===== src/rtl/uart_msg_scheduler.sv =====
// Round-robin scheduler feeding uart_tx: holds one pending message per source and
// serialises it byte-by-byte with a fixed per-byte slot so each frame completes.
`timescale 1ns/1ps
module uart_msg_scheduler #(
  parameter int NUM_REQ     = 3,
  parameter int MAX_BYTES   = 8,
  parameter int BYTE_CYCLES = 4340
) (
  input  logic               clk_50M,
  input  logic               rst_n,
  input  logic [NUM_REQ-1:0] req,
  input  logic [63:0]        msg0,
  input  logic [63:0]        msg1,
  input  logic [63:0]        msg2,
  input  logic [3:0]         len0,
  input  logic [3:0]         len1,
  input  logic [3:0]         len2,
  output logic [NUM_REQ-1:0] ack,
  output logic               busy,
  output logic [7:0]         tx_byte,
  output logic               data_send,
  output logic [NUM_REQ-1:0] overflow
);

  localparam int GAP_W = $clog2(BYTE_CYCLES + 1);

  typedef enum logic [1:0] {IDLE, SEND, GAP, DONE} state_t;

  state_t             r_state;
  state_t             w_nextState;
  logic [63:0]        r_slot [NUM_REQ];
  logic [3:0]         r_len [NUM_REQ];
  logic [NUM_REQ-1:0] r_pending;
  logic [NUM_REQ-1:0] r_overflow;
  logic [1:0]         r_rrPtr;
  logic [1:0]         r_grant;
  logic [2:0]         r_byteCnt;
  logic [GAP_W-1:0]   r_gap;
  logic [7:0]         r_txByte;

  logic [63:0]        w_msgIn [NUM_REQ];
  logic [3:0]         w_lenIn [NUM_REQ];
  logic [1:0]         w_cand1;
  logic [1:0]         w_cand2;
  logic [1:0]         w_grantIdx;
  logic               w_anyPending;
  logic               w_moreBytes;
  logic               w_gapNext;
  logic               w_gapLast;

  function automatic logic [1:0] incIdx(input logic [1:0] idx);
    return (idx == 2'd2) ? 2'd0 : idx + 2'd1;
  endfunction

  function automatic logic [7:0] pickByte(input logic [63:0] msg, input logic [2:0] idx);
    logic [63:0] shifted;
    shifted = msg << {idx, 3'b000};
    return shifted[63:56];
  endfunction

  function automatic logic [3:0] clampLen(input logic [3:0] len);
    return (len > 4'(MAX_BYTES)) ? 4'(MAX_BYTES) : len;
  endfunction

  assign w_msgIn[0] = msg0;
  assign w_msgIn[1] = msg1;
  assign w_msgIn[2] = msg2;
  assign w_lenIn[0] = len0;
  assign w_lenIn[1] = len1;
  assign w_lenIn[2] = len2;

  assign w_cand1      = incIdx(r_rrPtr);
  assign w_cand2      = incIdx(w_cand1);
  assign w_anyPending = |r_pending;
  assign w_moreBytes  = ({1'b0, r_byteCnt} + 4'd1) < r_len[r_grant];
  assign w_gapNext    = (r_gap == GAP_W'(BYTE_CYCLES - 2));
  // The last byte keeps its slot one cycle longer so its stop bit has cleared before ack.
  assign w_gapLast    = (r_gap == GAP_W'(BYTE_CYCLES - 1));

  always_comb begin
    w_grantIdx = w_cand2;
    if (r_pending[r_rrPtr]) begin
      w_grantIdx = r_rrPtr;
    end else if (r_pending[w_cand1]) begin
      w_grantIdx = w_cand1;
    end
  end

  always_ff @(posedge clk_50M or negedge rst_n) begin
    if (!rst_n) begin
      r_state <= IDLE;
    end else begin
      r_state <= w_nextState;
    end
  end

  always_comb begin
    w_nextState = r_state;
    data_send   = 1'b0;
    busy        = 1'b0;
    ack         = '0;
    case (r_state)
      IDLE: begin
        if (w_anyPending) begin
          w_nextState = SEND;
        end
      end
      SEND: begin
        data_send   = 1'b1;
        busy        = 1'b1;
        w_nextState = GAP;
      end
      GAP: begin
        busy = 1'b1;
        if (w_moreBytes && w_gapNext) begin
          w_nextState = SEND;
        end else if (!w_moreBytes && w_gapLast) begin
          w_nextState = DONE;
        end
      end
      DONE: begin
        ack         = NUM_REQ'(1) << r_grant;
        w_nextState = IDLE;
      end
      default: w_nextState = IDLE;
    endcase
  end

  always_ff @(posedge clk_50M or negedge rst_n) begin
    if (!rst_n) begin
      for (int i = 0; i < NUM_REQ; i++) begin
        r_slot[i] <= '0;
        r_len[i]  <= '0;
      end
      r_pending  <= '0;
      r_overflow <= '0;
      r_rrPtr    <= '0;
      r_grant    <= '0;
      r_byteCnt  <= '0;
      r_gap      <= '0;
      r_txByte   <= '0;
    end else begin
      // A slot being acked this cycle counts as free, so a colliding request is latched.
      for (int i = 0; i < NUM_REQ; i++) begin
        if (req[i] && (w_lenIn[i] != 4'd0)) begin
          if (!r_pending[i] || ack[i]) begin
            r_slot[i]    <= w_msgIn[i];
            r_len[i]     <= clampLen(w_lenIn[i]);
            r_pending[i] <= 1'b1;
          end else begin
            r_overflow[i] <= 1'b1;
          end
        end else if (ack[i]) begin
          r_pending[i] <= 1'b0;
        end
      end

      case (r_state)
        IDLE: begin
          if (w_anyPending) begin
            r_grant   <= w_grantIdx;
            r_byteCnt <= '0;
            r_txByte  <= pickByte(r_slot[w_grantIdx], 3'd0);
          end
        end
        SEND: r_gap <= '0;
        GAP: begin
          r_gap <= r_gap + GAP_W'(1);
          if (w_moreBytes && w_gapNext) begin
            r_byteCnt <= r_byteCnt + 3'd1;
            r_txByte  <= pickByte(r_slot[r_grant], r_byteCnt + 3'd1);
          end
        end
        DONE: r_rrPtr <= incIdx(r_grant);
        default: ;
      endcase
    end
  end

  assign tx_byte  = r_txByte;
  assign overflow = r_overflow;

endmodule


===== config.mk =====
export PLATFORM = ihp-sg13g2
export DESIGN_NAME = uart_msg_scheduler
export DESIGN_NICKNAME = d
export VERILOG_FILES = /design/src/rtl/uart_msg_scheduler.sv
export SDC_FILE = /design/constraint.sdc
export NUM_CORES = 1
export LEC_CHECK = 0
export ABC_AREA = 1
export BUFFER_PORTS_ARGS = -buffer_cell sg13g2_buf_2
export CORE_MARGIN = 24
export CORE_UTILIZATION = 55
export CTS_CLUSTER_SIZE = 8
export DETAILED_ROUTE_END_ITERATION = 16
export GPL_TIMING_DRIVEN = 0
export HOLD_SLACK_MARGIN = 0.08
export PLACE_DENSITY = 0.8
export REMOVE_ABC_BUFFERS = 1
export SLEW_MARGIN = 20
export SYNTH_ARGS = -nofsm -noshare
export SYNTH_HDL_FRONTEND = slang
export SYNTH_SLANG_ARGS = --single-unit

===== constraint.sdc =====
create_clock -name clk_50M -period 2.28 [get_ports clk_50M]
set_input_delay 0 -clock clk_50M [delete_from_list [all_inputs] [get_ports clk_50M]]
set_output_delay 0 -clock clk_50M [all_outputs]
set_load 0.01 [all_outputs]

# Word level (Yosys, flattened, before mapping)
# Cells that the tools add are included.
[word_totals] word_cells=132 input_bits=209 output_inout_bits=16 reg_bits=240
[classes] n_reduce_logical=35 n_shift=2 n_addsub=6 magnitude_cmp=8 n_bitwise=5 n_mux=44 eq_ne=14
[ops] operator="64-bit binary-select mux with 2-bit select" n=2
[ops] operator="64-bit 2-to-1 mux" n=4
[ops] operator="64-bit by 6-bit << shifter with 64-bit output" n=1
[ops] operator="13-bit equality test, second input constant" n=2
[ops] operator="13-bit one-hot mux with 2 select lines" n=1
[ops] operator="2-bit AND reduction" n=11
[ops] operator="4-bit 2-to-1 mux" n=5
[ops] operator="2-bit 2-to-1 mux" n=8
[ops] operator="8-bit 2-to-1 mux" n=2
[ops] operator="8-bit one-hot mux with 2 select lines" n=1
[ops] operator="13-bit by 1-bit adder with 13-bit output, second input constant" n=1
[ops] operator="1-bit 2-to-1 mux" n=13
[ops] operator="4-bit > comparator, second input constant" n=3
[ops] operator="4-bit nonzero test" n=3
[ops] operator="2-bit equality test, second input constant" n=5
[ops] operator="2-bit nonzero test" n=5
[ops] operator="3-bit 2-to-1 mux" n=3
[ops] operator="4-bit binary-select mux with 2-bit select" n=1
[ops] operator="2-bit one-hot mux with 4 select lines" n=1
[ops] operator="2-bit by 1-bit adder with 2-bit output, second input constant" n=3
[ops] operator="3-bit greater-or-equal comparator, second input constant" n=2
[ops] operator="2-bit by 3-bit less-than comparator with 1-bit output, second input constant" n=2
[ops] operator="2-bit by 1-bit != test with 1-bit output, second input constant" n=3
[ops] operator="2-bit NOT with 3-bit output" n=2
[ops] operator="other kinds (17)" n=30

# Longest topological paths before layout
# Gate-level depths: netlist (run 1).
[depth] depth_word=12 mapped_depth=18 depth_no_buf=15

# Least setup slack after synthesis (run 1)
# OpenSTA, ideal clock, no wires.
[synth_timing] kind="flip-flop to flip-flop" startpoint="register r_byteCnt[1]" endpoint="register r_byteCnt[2]" t_arrival_ns=1.077 t_required_ns=2.161 setup_ns=0.119 synth_period_minus_slack_ns=1.195 path_buffers=2 path_slack_ns=1.085 stages_incl_launch_ff=15 cell_sequence="dfrbpq_1 buf_8 nand2_2 xnor2_1 inv_4 nor2_2 a21oi_1 nand2_1 nand2_2 nand2_2 nand2_2 nand2_2 buf_8 nand2_2 nand2_2"
[synth_between] elab_chain_cells=5 elab_cells_between_ends=8 classes_between="add/sub: 2; order compare: 1; eq/ne: 1; mux: 2; reduce/logical: 2"
[synth_lines] element="from (decl)" line_no="37" rtl="logic [2:0] r_byteCnt;"
[synth_lines] element="from (signal assigned)" line_no="170" rtl="r_byteCnt <= r_byteCnt + 3'd1;"
[synth_lines] element="3-bit by 1-bit adder with 4-bit output" line_no="75" rtl="assign w_moreBytes = ({1'b0, r_byteCnt} + 4'd1) < r_len[r_grant];"
[synth_lines] element="4-bit less-than comparator" line_no="75"
[synth_lines] element="1-bit logical AND" line_no="169" rtl="if (w_moreBytes && w_gapNext) begin"
[synth_lines] element="2-bit != test (no source line)"
[synth_lines] element="3-bit AND reduction (no source line)"
# Parallel ways exist; a longest one is shown, timed or not. The select of a mux whose other input is x is not followed.
# A chain may end at the register's enable or synchronous reset.

# Final worst setup path (run 1)
[layout_timing] startpoint="register r_state[1]" endpoint="register r_txByte[0], in the netlist tx_byte[0]"
[layout_between] elab_chain_cells=3 elab_cells_between_ends=7 classes_between="eq/ne: 3; mux: 1; reduce/logical: 3"
[layout_lines] element="from (decl)" line_no="29" rtl="state_t r_state;"
[layout_lines] element="from (signal assigned)" line_no="93" rtl="r_state <= w_nextState;"
[layout_lines] element="2-bit equality test / 2-bit logical NOT (equally long branches)" line_no="158" rtl="case (r_state)"
[layout_lines] element="2-bit != test (no source line) / 2-bit nonzero test (equally long branches)"
[layout_lines] element="3-bit AND reduction (no source line)"
[layout_lines] element="to (signal assigned)" line_no="163" rtl="r_txByte <= pickByte(r_slot[w_grantIdx], 3'd0);"
[layout_lines] element="to (signal assigned)" line_no="171" rtl="r_txByte <= pickByte(r_slot[r_grant], r_byteCnt + 3'd1);"
[layout_lines] element="to (decl)" line_no="39" rtl="logic [7:0] r_txByte;"
# Parallel ways exist; a longest one is shown, timed or not.

==> metrics, run 1 <==
outcome finished clean; Fin. Hold Viols 0; Sequential Area 11800 um^2; multi-input logic area 8390 um^2; WL Metal4 4930 um; Row Count 51; compound-cell area share of the yosys netlist 0.0474; CP peak stage delay 250 ps; CTS clk-pin slew, worst paths 30 ps; core area 38000 um^2; worst min path class in2async; post-detailed-route wirelength per cell 37.0 um; TritonCTS clock tree done; detailed placement HPWL 40700 um; first-pass GRT wire length 91500 um; Area Growth Syn to Fin 34.1%; slew margin rel. 0.821; Crit. End Element register; slowest stage cell on the critical path buf_1; die height 245 um; fillers 1395; # setup viols final 0; min Tclk post-route 2190 ps; DR iter-0 viols 883; Initial Util 0.563; Max FO, Critical Path 8; routed vias/inst 6.54; Max Root-Sink Buffers 3; largest family of logic cells by synthesized area simple AND/OR/NAND/NOR gates; Mapped Avg Cell Area 18.7 um^2; CP startpoint kind register; TritonCTS buffer count 39; H-tree levels 3; post-synthesis simple-gate area fraction 0.187; most frequent cells in the layout nand2_1 (259), dfrbpq_1 (240), buf_2 (233); buffers added on ports 224; max-fanout violation count 0; post-synthesis mux area share 0.156; worst skew pair latency 300 ps; WL final 62800 um; Nets 1906; clk sink count 240; largest net degree at the start of global routing 9; WL Metal3 25400 um; Max Slew Vio Count 0; # diodes 0; Final TNS setup 0 ps; Main synth FF type dfrbpq_1; Crit Path Class reg2reg; Overflow after GRT 0; share of layout cells above drive strength 1 0.196; #FFs+latches synth 240; Die Wd 245 um; DRC 0; initial antenna violation count 0; leading cell type in the layout, fill and taps excluded nand2_1; Detailed Routing Iterations Pass 1 4; cells along the critical path inv_1 -> nor2_1 -> buf_1 -> inv_2 -> buf_1 -> buf_1 -> nor2_1 -> inv_1 -> a21oi_1 -> nor2_1 -> nand2_1 -> nand3_1 -> nand2_2; tap cells 0; Overall Power 9.66 mW; Mapped Area 21400 um^2; total track usage 0.134; vias in the first global route 11200; Critical path buffers and inverters 6; Lkg Pwr 869 nW; CTS Root Cell buf_8; synth warn 1; io pins 225; Detail Route Antenna Nets 0; WP data required 2450 ps; fmax 457 MHz; post-synth cell types 33; XOR/XNOR Fraction of Synth Area 0.000678; skew final 11.2 ps; Via Count 11100; pwr/cell area 336 nW/um^2; CP delay by family, top buffers and inverters; Metal2 wire length 32400 um; Peak VDD IR 8.40 mV; routability cong. 0.565; worst path arrival time 2360 ps; final core utilization 0.755; sequential share of the synthesized area 0.549; die area 60200 um^2; Max Cap Viol 0; Worst-Margin Slew 450 ps; Synth Instances 1148; final worst path period share 0.960
## final cells by class
class,count,area share
Clock buffer,41,0.0579
Inverter,62,0.0129
Multi-Input combinational cell,782,0.292
Sequential cell,240,0.409
Timing Repair Buffer,572,0.228
## flip-flops by register name, indices dropped and copies added, names as in the netlist
| name | flops |
|---|---|
| overflow | 3 |
| r_byteCnt | 3 |
| r_gap | 13 |
| r_grant | 2 |
| r_len | 12 |
| r_pending | 3 |
| r_rrPtr | 2 |
| r_slot | 192 |
| r_state | 2 |
| tx_byte | 8 |
## worst register-to-register path, delay by kind of cell, from the launching register on
kind,cells,stage delay (ps)
AOI/OAI and AO/OA,1,230
and+or+nand+nor,6,620
DFF,1,220
buffers and inverters,6,980
## path summary, 6_finish.rpt
kind,start,end,slack [ps],depth (start not counted)
setup / recovery,r_state[1],tx_byte[0],90,13
hold / removal,rst_n,r_slot[99],250,3
setup reg to reg,r_state[1],tx_byte[0],90,13
hold reg to reg,tx_byte[5],tx_byte[5],290,2
max in group asynchronous,rst_n,r_len[11],1360,5
min in group clk_50M,msg0[57],r_slot[185],260,4
## per-layer routing
metal / share of wire / vias to the layer above / GRT usage
Metal4: 0.079 / 0 / 0.0141
Metal2: 0.52 / 5362 / 0.349
Metal3: 0.40 / 595 / 0.191
Metal1: - / 5142 / -
Metal5: 0 / - / 0
## cell usage after synthesis, types with 2 or more instances
cell type / n / share of area
nand2_1: 261 / 0.088
dfrbpq_1: 240 / 0.55
mux2_1: 184 / 0.16
nand3_1: 101 / 0.043
inv_1: 53 / 0.013
nor2_1: 46 / 0.016
a21oi_1: 43 / 0.018
o21ai_1: 33 / 0.014
nand2_2: 32 / 0.016
a22oi_1: 25 / 0.013
buf_2: 19 / 0.0080
buf_4: 19 / 0.013
buf_8: 17 / 0.019
nor2b_1: 14 / 0.0059
nand2b_1: 12 / 0.0051
nor3_1: 10 / 0.0042
buf_1: 9 / 0.0031
nor2_2: 7 / 0.0036
inv_4: 5 / 0.0025
inv_2: 4 / 0.0014
a21o_1: 2 / 0.0012
## power by group
group	internal (mW)	switching (mW)	total, mW
combinational	0.290	0.157	0.448
clock	2.33	1.28	3.60
sequential	5.61	0.000000000152	5.61
## kinds of logic after synthesis
kind of cell | after synthesis
buffers and inverters | 126
AO/OA/AOI/OAI | 105
flip-flops | 240
XOR/XNOR | 1
multiplexers | 184
AND/OR/NAND/NOR | 492
## per-stage QoR
step,setup WS (ps),std cells,cell area [um^2],hold slack (ps)
global placement,-2750,1308,22500,175
finish,90.3,1697,28700,251
floorplan,-936,1084,20500,97.0
CTS,3.39,1694,28700,237
detailed placement,-141,1437,23500,177
global route,-4.33,1697,28700,241
## timing repair
| item | 4_1_cts | 5_1_grt |
|---|---|---|
| pin swaps | 0 | 3 |
| gates resized for setup | 2 | 14 |
| hold buffers | 216 | 0 |
| setup buffers | 0 | 4 |
| hold endpoints to repair | 207 | 0 |
| setup endpoints to repair | 8 | 27 |
Note: power is estimated with default switching activity, not from simulation.
==> run 2: changes to the inputs <==
- ABC_CLOCK_PERIOD_IN_PS: not set -> 2280
- REMOVE_ABC_BUFFERS: 1 -> not set
==> metrics, run 2 (synthesized netlist as in run 1, its figures left out) <==
worst path arrival time 2400 ps; worst skew pair latency 300 ps; hold path depth 3; die height 245 um; worst r2r path cells 17; Crit. End Element register; CTS Root Cell buf_8; Top reg by flops r_slot; most frequent cells in the layout nand2_1 (261), buf_2 (254), dfrbpq_1 (240); cells along the critical path buf_8 -> inv_4 -> nor2_2 -> buf_8 -> buf_2 -> buf_4 -> buf_2 -> buf_4 -> buf_2 -> a22oi_1 -> o21ai_1 -> a21oi_1 -> nand2_1 -> nand3_1 -> nand2_1 -> nand3_1 -> nand2_2; Fin. Hold Viols 0; Max Root-Sink Buffers 3; post-route cell area 29300 um^2; # setup viols final 0; skew final 11.8 ps; total track usage 0.151; CP delay by family, top buffers and inverters; routed vias/inst 6.86; worst min path class in2reg; Overall Power 9.71 mW; Initial Util 0.563; DR iter-0 viols 1223; stages on the worst setup path 17; WP data required 2450 ps; vias in the first global route 11700; CTS clk-pin slew, worst paths 30 ps; initial antenna violation count 0; routability cong. 0.564; CP startpoint kind register; Crit Path Class reg2reg; Area Growth Syn to Fin 37.0%; max reg flops 192; Critical Path Most Common Cell buf_2; final worst path period share 0.978; Die Wd 245 um; Critical path buffers and inverters 8; CP peak stage delay 200 ps; Detailed Routing Iterations Pass 1 5; WL final 70600 um; TritonCTS clock tree done; largest net degree at the start of global routing 9; total setup buffers inserted after CTS 0; Row Count 51; Overflow after GRT 0; TritonCTS buffer count 39; fmax 449 MHz; Peak VDD IR 8.54 mV; top flop regs r_slot x192, r_gap x13, r_len x12; min Tclk post-route 2230 ps; Synthesized Nets 1357; Via Count 11800; RSZ-0062 raised after global routing false; tap cells 0; DRC 0; io pins 225; core area 38000 um^2; pwr/cell area 331 nW/um^2; Worst-Margin Slew 412 ps; Post-DP Area 24100 um^2; leading cell type in the layout, fill and taps excluded nand2_1; Detail Route Antenna Nets 0; Max FO, Critical Path 8; detailed placement HPWL 46200 um; outcome finished clean; max-fanout violation count 0; Max Cap Viol 0; # diodes 0; share of layout cells above drive strength 1 0.222; post-detailed-route wirelength per cell 41.0 um; slowest stage cell on the critical path dfrbpq_1; buffers added on ports 224; H-tree levels 3; Lkg Pwr 850 nW; clk sink count 240; first-pass GRT wire length 101000 um; slew margin rel. 0.836; die area 60200 um^2; Max Slew Vio Count 0; Nets 1932
-- run 2: cell types whose count changed in the layout (fill, tap and decap cells not counted), moves of 17 or more --
cell   before  now
buf_4       2   19
buf_8       9   26
buf_2     233  254
buf_1     121   92
-- run 2: area by class of cell --
| type | instances | area (um^2) |
|---|---|---|
| plain buffers | 64 | 914 |
| clock buffers | 41 | 1660 |
| fillers | 1345 | 8690 |
| inverters | 62 | 372 |
| multi-input cells | 782 | 8370 |
| flip-flops and latches | 240 | 11800 |
| repair buffers | 534 | 6260 |
-- run 2: path summary, 6_finish.rpt --
check	start	to	slack (ps)
max in group asynchronous	rst_n	r_slot[107]	980
min reg2reg	tx_byte[2]	tx_byte[2]	290
max	r_grant[0]	tx_byte[1]	50
min	msg2[50]	r_slot[50]	270
min in group asynchronous	rst_n	r_slot[63]	330
max reg2reg	r_grant[0]	tx_byte[1]	50
-- run 2: power by group --
group / switching (mW) / internal [mW]
Clock: 1.31 / 2.33
Sequential: 0.000000000167 / 5.61
Combinational: 0.170 / 0.290
Total: 1.48 / 8.23
-- run 2: timing repair --
item | in CTS | in global routing
hold buffers | 216 | 0
endpoints found under the hold margin | 207 | 0
endpoints found under the setup margin | 6 | 7
resized for setup | 4 | 7
-- run 2: metrics by stage --
stage               hold slack [ps]  setup WS [ps]  cells  TNS [ps]  utilization
finish                          268           50.4   1723         0        0.771
global route                    245           2.61   1723         0        0.771
CTS                             241           6.40   1723         0        0.771
detailed placement              181           -112   1466      -383        0.634
global placement                177           -831   1372   -182680        0.617
floorplan                      97.0           1080   1148         0            -
-- run 2: worst register-to-register path: cells and delay by family (launching register included) --
| kind | cells | stage delay [ps] |
|---|---|---|
| simple gates | 6 | 500 |
| flops | 1 | 200 |
| buf+inv | 8 | 1040 |
| compound gates | 3 | 380 |
-- run 2: metal layers --
metal,wire [um],vias to the layer above,track usage
Metal5,86,-,0
Metal4,8770,17,0.0344
Metal3,28700,915,0.217
Metal2,33100,5706,0.371
Metal1,-,5183,-
==> run 3: changes to the inputs <==
- BUFFER_PORTS_ARGS: -buffer_cell sg13g2_buf_2 -> -buffer_cell sg13g2_buf_4
- CTS_BUF_LIST: not set -> sg13g2_buf_8
==> metrics, run 3 (synthesized netlist as in run 1, its figures left out) <==
cells along the critical path buf_8 -> nor2_2 -> buf_8 -> buf_2 -> buf_8 -> buf_2 -> buf_8 -> buf_2 -> nand2_1 -> nand3_1 -> a22oi_1 -> a21oi_1 -> nor2_1 -> nand2_1 -> nand3_1 -> nand2_2; share of layout cells above drive strength 1 0.223; hold path depth 3; Fin. Hold Viols 0; outcome finished clean; Area Growth Syn to Fin 39.6%; post-detailed-route wirelength per cell 38.8 um; worst path arrival time 2340 ps; top flop regs r_slot x192, r_gap x13, r_len x12; Detail Route Antenna Nets 0; CTS Root Cell buf_8; slew margin rel. 0.855; WP data required 2440 ps; Max Cap Viol 0; Synthesized Nets 1357; TritonCTS clock tree done; Initial Util 0.563; Max Slew Vio Count 0; skew final 13.8 ps; slowest stage cell on the critical path a21oi_1; R2R Path Start r_grant[1]; Worst-Margin Slew 364 ps; initial antenna violation count 0; Peak VDD IR 7.09 mV; clk sink count 240; first-pass GRT wire length 96200 um; Critical Path Most Common Cell buf_8; die height 245 um; buffers added on ports 224; die area 60200 um^2; WL final 66900 um; post-route cell area 29900 um^2; DP Worst Slack -101 ps; Detailed Routing Iterations Pass 1 5; io pins 225; final worst path period share 0.954; worst min path class in2reg; routability cong. 0.559; # setup viols final 0; Crit. End Element register; # diodes 0; Via Count 11300; H-tree levels 3; worst r2r path cells 16; Max FO, Critical Path 8; Lkg Pwr 829 nW; min Tclk post-route 2170 ps; total track usage 0.143; CTS clk-pin slew, worst paths 40 ps; total setup buffers inserted after CTS 0; max-fanout violation count 0; Final TNS setup 0 ps; fillers 1307; fmax 460 MHz; Hold WS 290 ps; worst skew pair latency 290 ps; Nets 1934; CP startpoint kind register; Top reg by flops r_slot; Max Root-Sink Buffers 3; Row Count 51; DRC 0; Final WS setup 106 ps; RSZ-0062 raised after global routing false; Die Wd 245 um; leading cell type in the layout, fill and taps excluded nand2_1; core area 38000 um^2; largest net degree at the start of global routing 9; vias in the first global route 11400; routed vias/inst 6.53; TritonCTS buffer count 39; tap cells 0; Critical path origin r_grant[1]; Hold Crit Start msg1[1]; Overall Power 8.58 mW; most frequent cells in the layout nand2_1 (261), buf_4 (243), dfrbpq_1 (240); Overflow after GRT 0; Crit Path Class reg2reg; Post-DP Area 25400 um^2; max reg flops 192; CP peak stage delay 210 ps; detailed placement HPWL 46500 um; DR iter-0 viols 969; pwr/cell area 287 nW/um^2
## run 3: cell types whose count changed in the layout (fill, tap and decap cells not counted), sizes merged
cell / before / now
buf: 423 / 424
dlygate4sd3: 216 / 217
## run 3: repair_timing
action / CTS / global route
endpoints found under the setup margin: 6 / 15
hold endpoints to repair: 207 / 0
gates resized for setup: 4 / 8
hold buffers: 217 / 0
## run 3: stage by stage
step / instances / utilization
4_1_cts: 1725 / 0.786
5_1_grt: 1725 / 0.786
2_1_floorplan: 1148 / -
6_report: 1725 / 0.786
3_5_place_dp: 1467 / 0.667
3_3_place_gp: 1372 / 0.649
## run 3: final timing paths
kind                                    to  slack (ps)
worst min-delay path            r_slot[65]         290
worst max-delay path            tx_byte[0]         110
min in group asynchronous       r_slot[39]         340
max in group asynchronous         r_len[1]        1070
worst min register to register  tx_byte[1]         290
worst max register to register  tx_byte[0]         110
## run 3: layer usage
metal | track usage | up-vias | wire length, um
Metal3 | 0.213 | 685 | 27800
Metal1 | - | 5201 | -
Metal5 | 0 | - | 28
Metal4 | 0.0181 | 2 | 6230
Metal2 | 0.360 | 5371 | 32900
## run 3: layout make-up
type	instances	area, um^2	area share
flip-flops and latches	240	11800	0.393
repair buffers	536	7510	0.251
multi-input cells	782	8370	0.280
clock buffers	41	967	0.0324
plain buffers	64	914	0.0306
inverters	62	372	0.0124
## run 3: worst max-delay path, delay by kind of cell (launching register included)
| kind | cells | cell delay (ps) |
|---|---|---|
| buf+inv | 7 | 950 |
| flops | 1 | 190 |
| compound gates | 2 | 290 |
| simple gates | 7 | 610 |
## run 3: report_power, final
| group | internal [mW] | switching [mW] | total (mW) |
|---|---|---|---|
| Combinational | 0.368 | 0.169 | 0.537 |
| Clock | 1.33 | 1.12 | 2.45 |
| Sequential | 5.60 | 0.000000000156 | 5.60 |
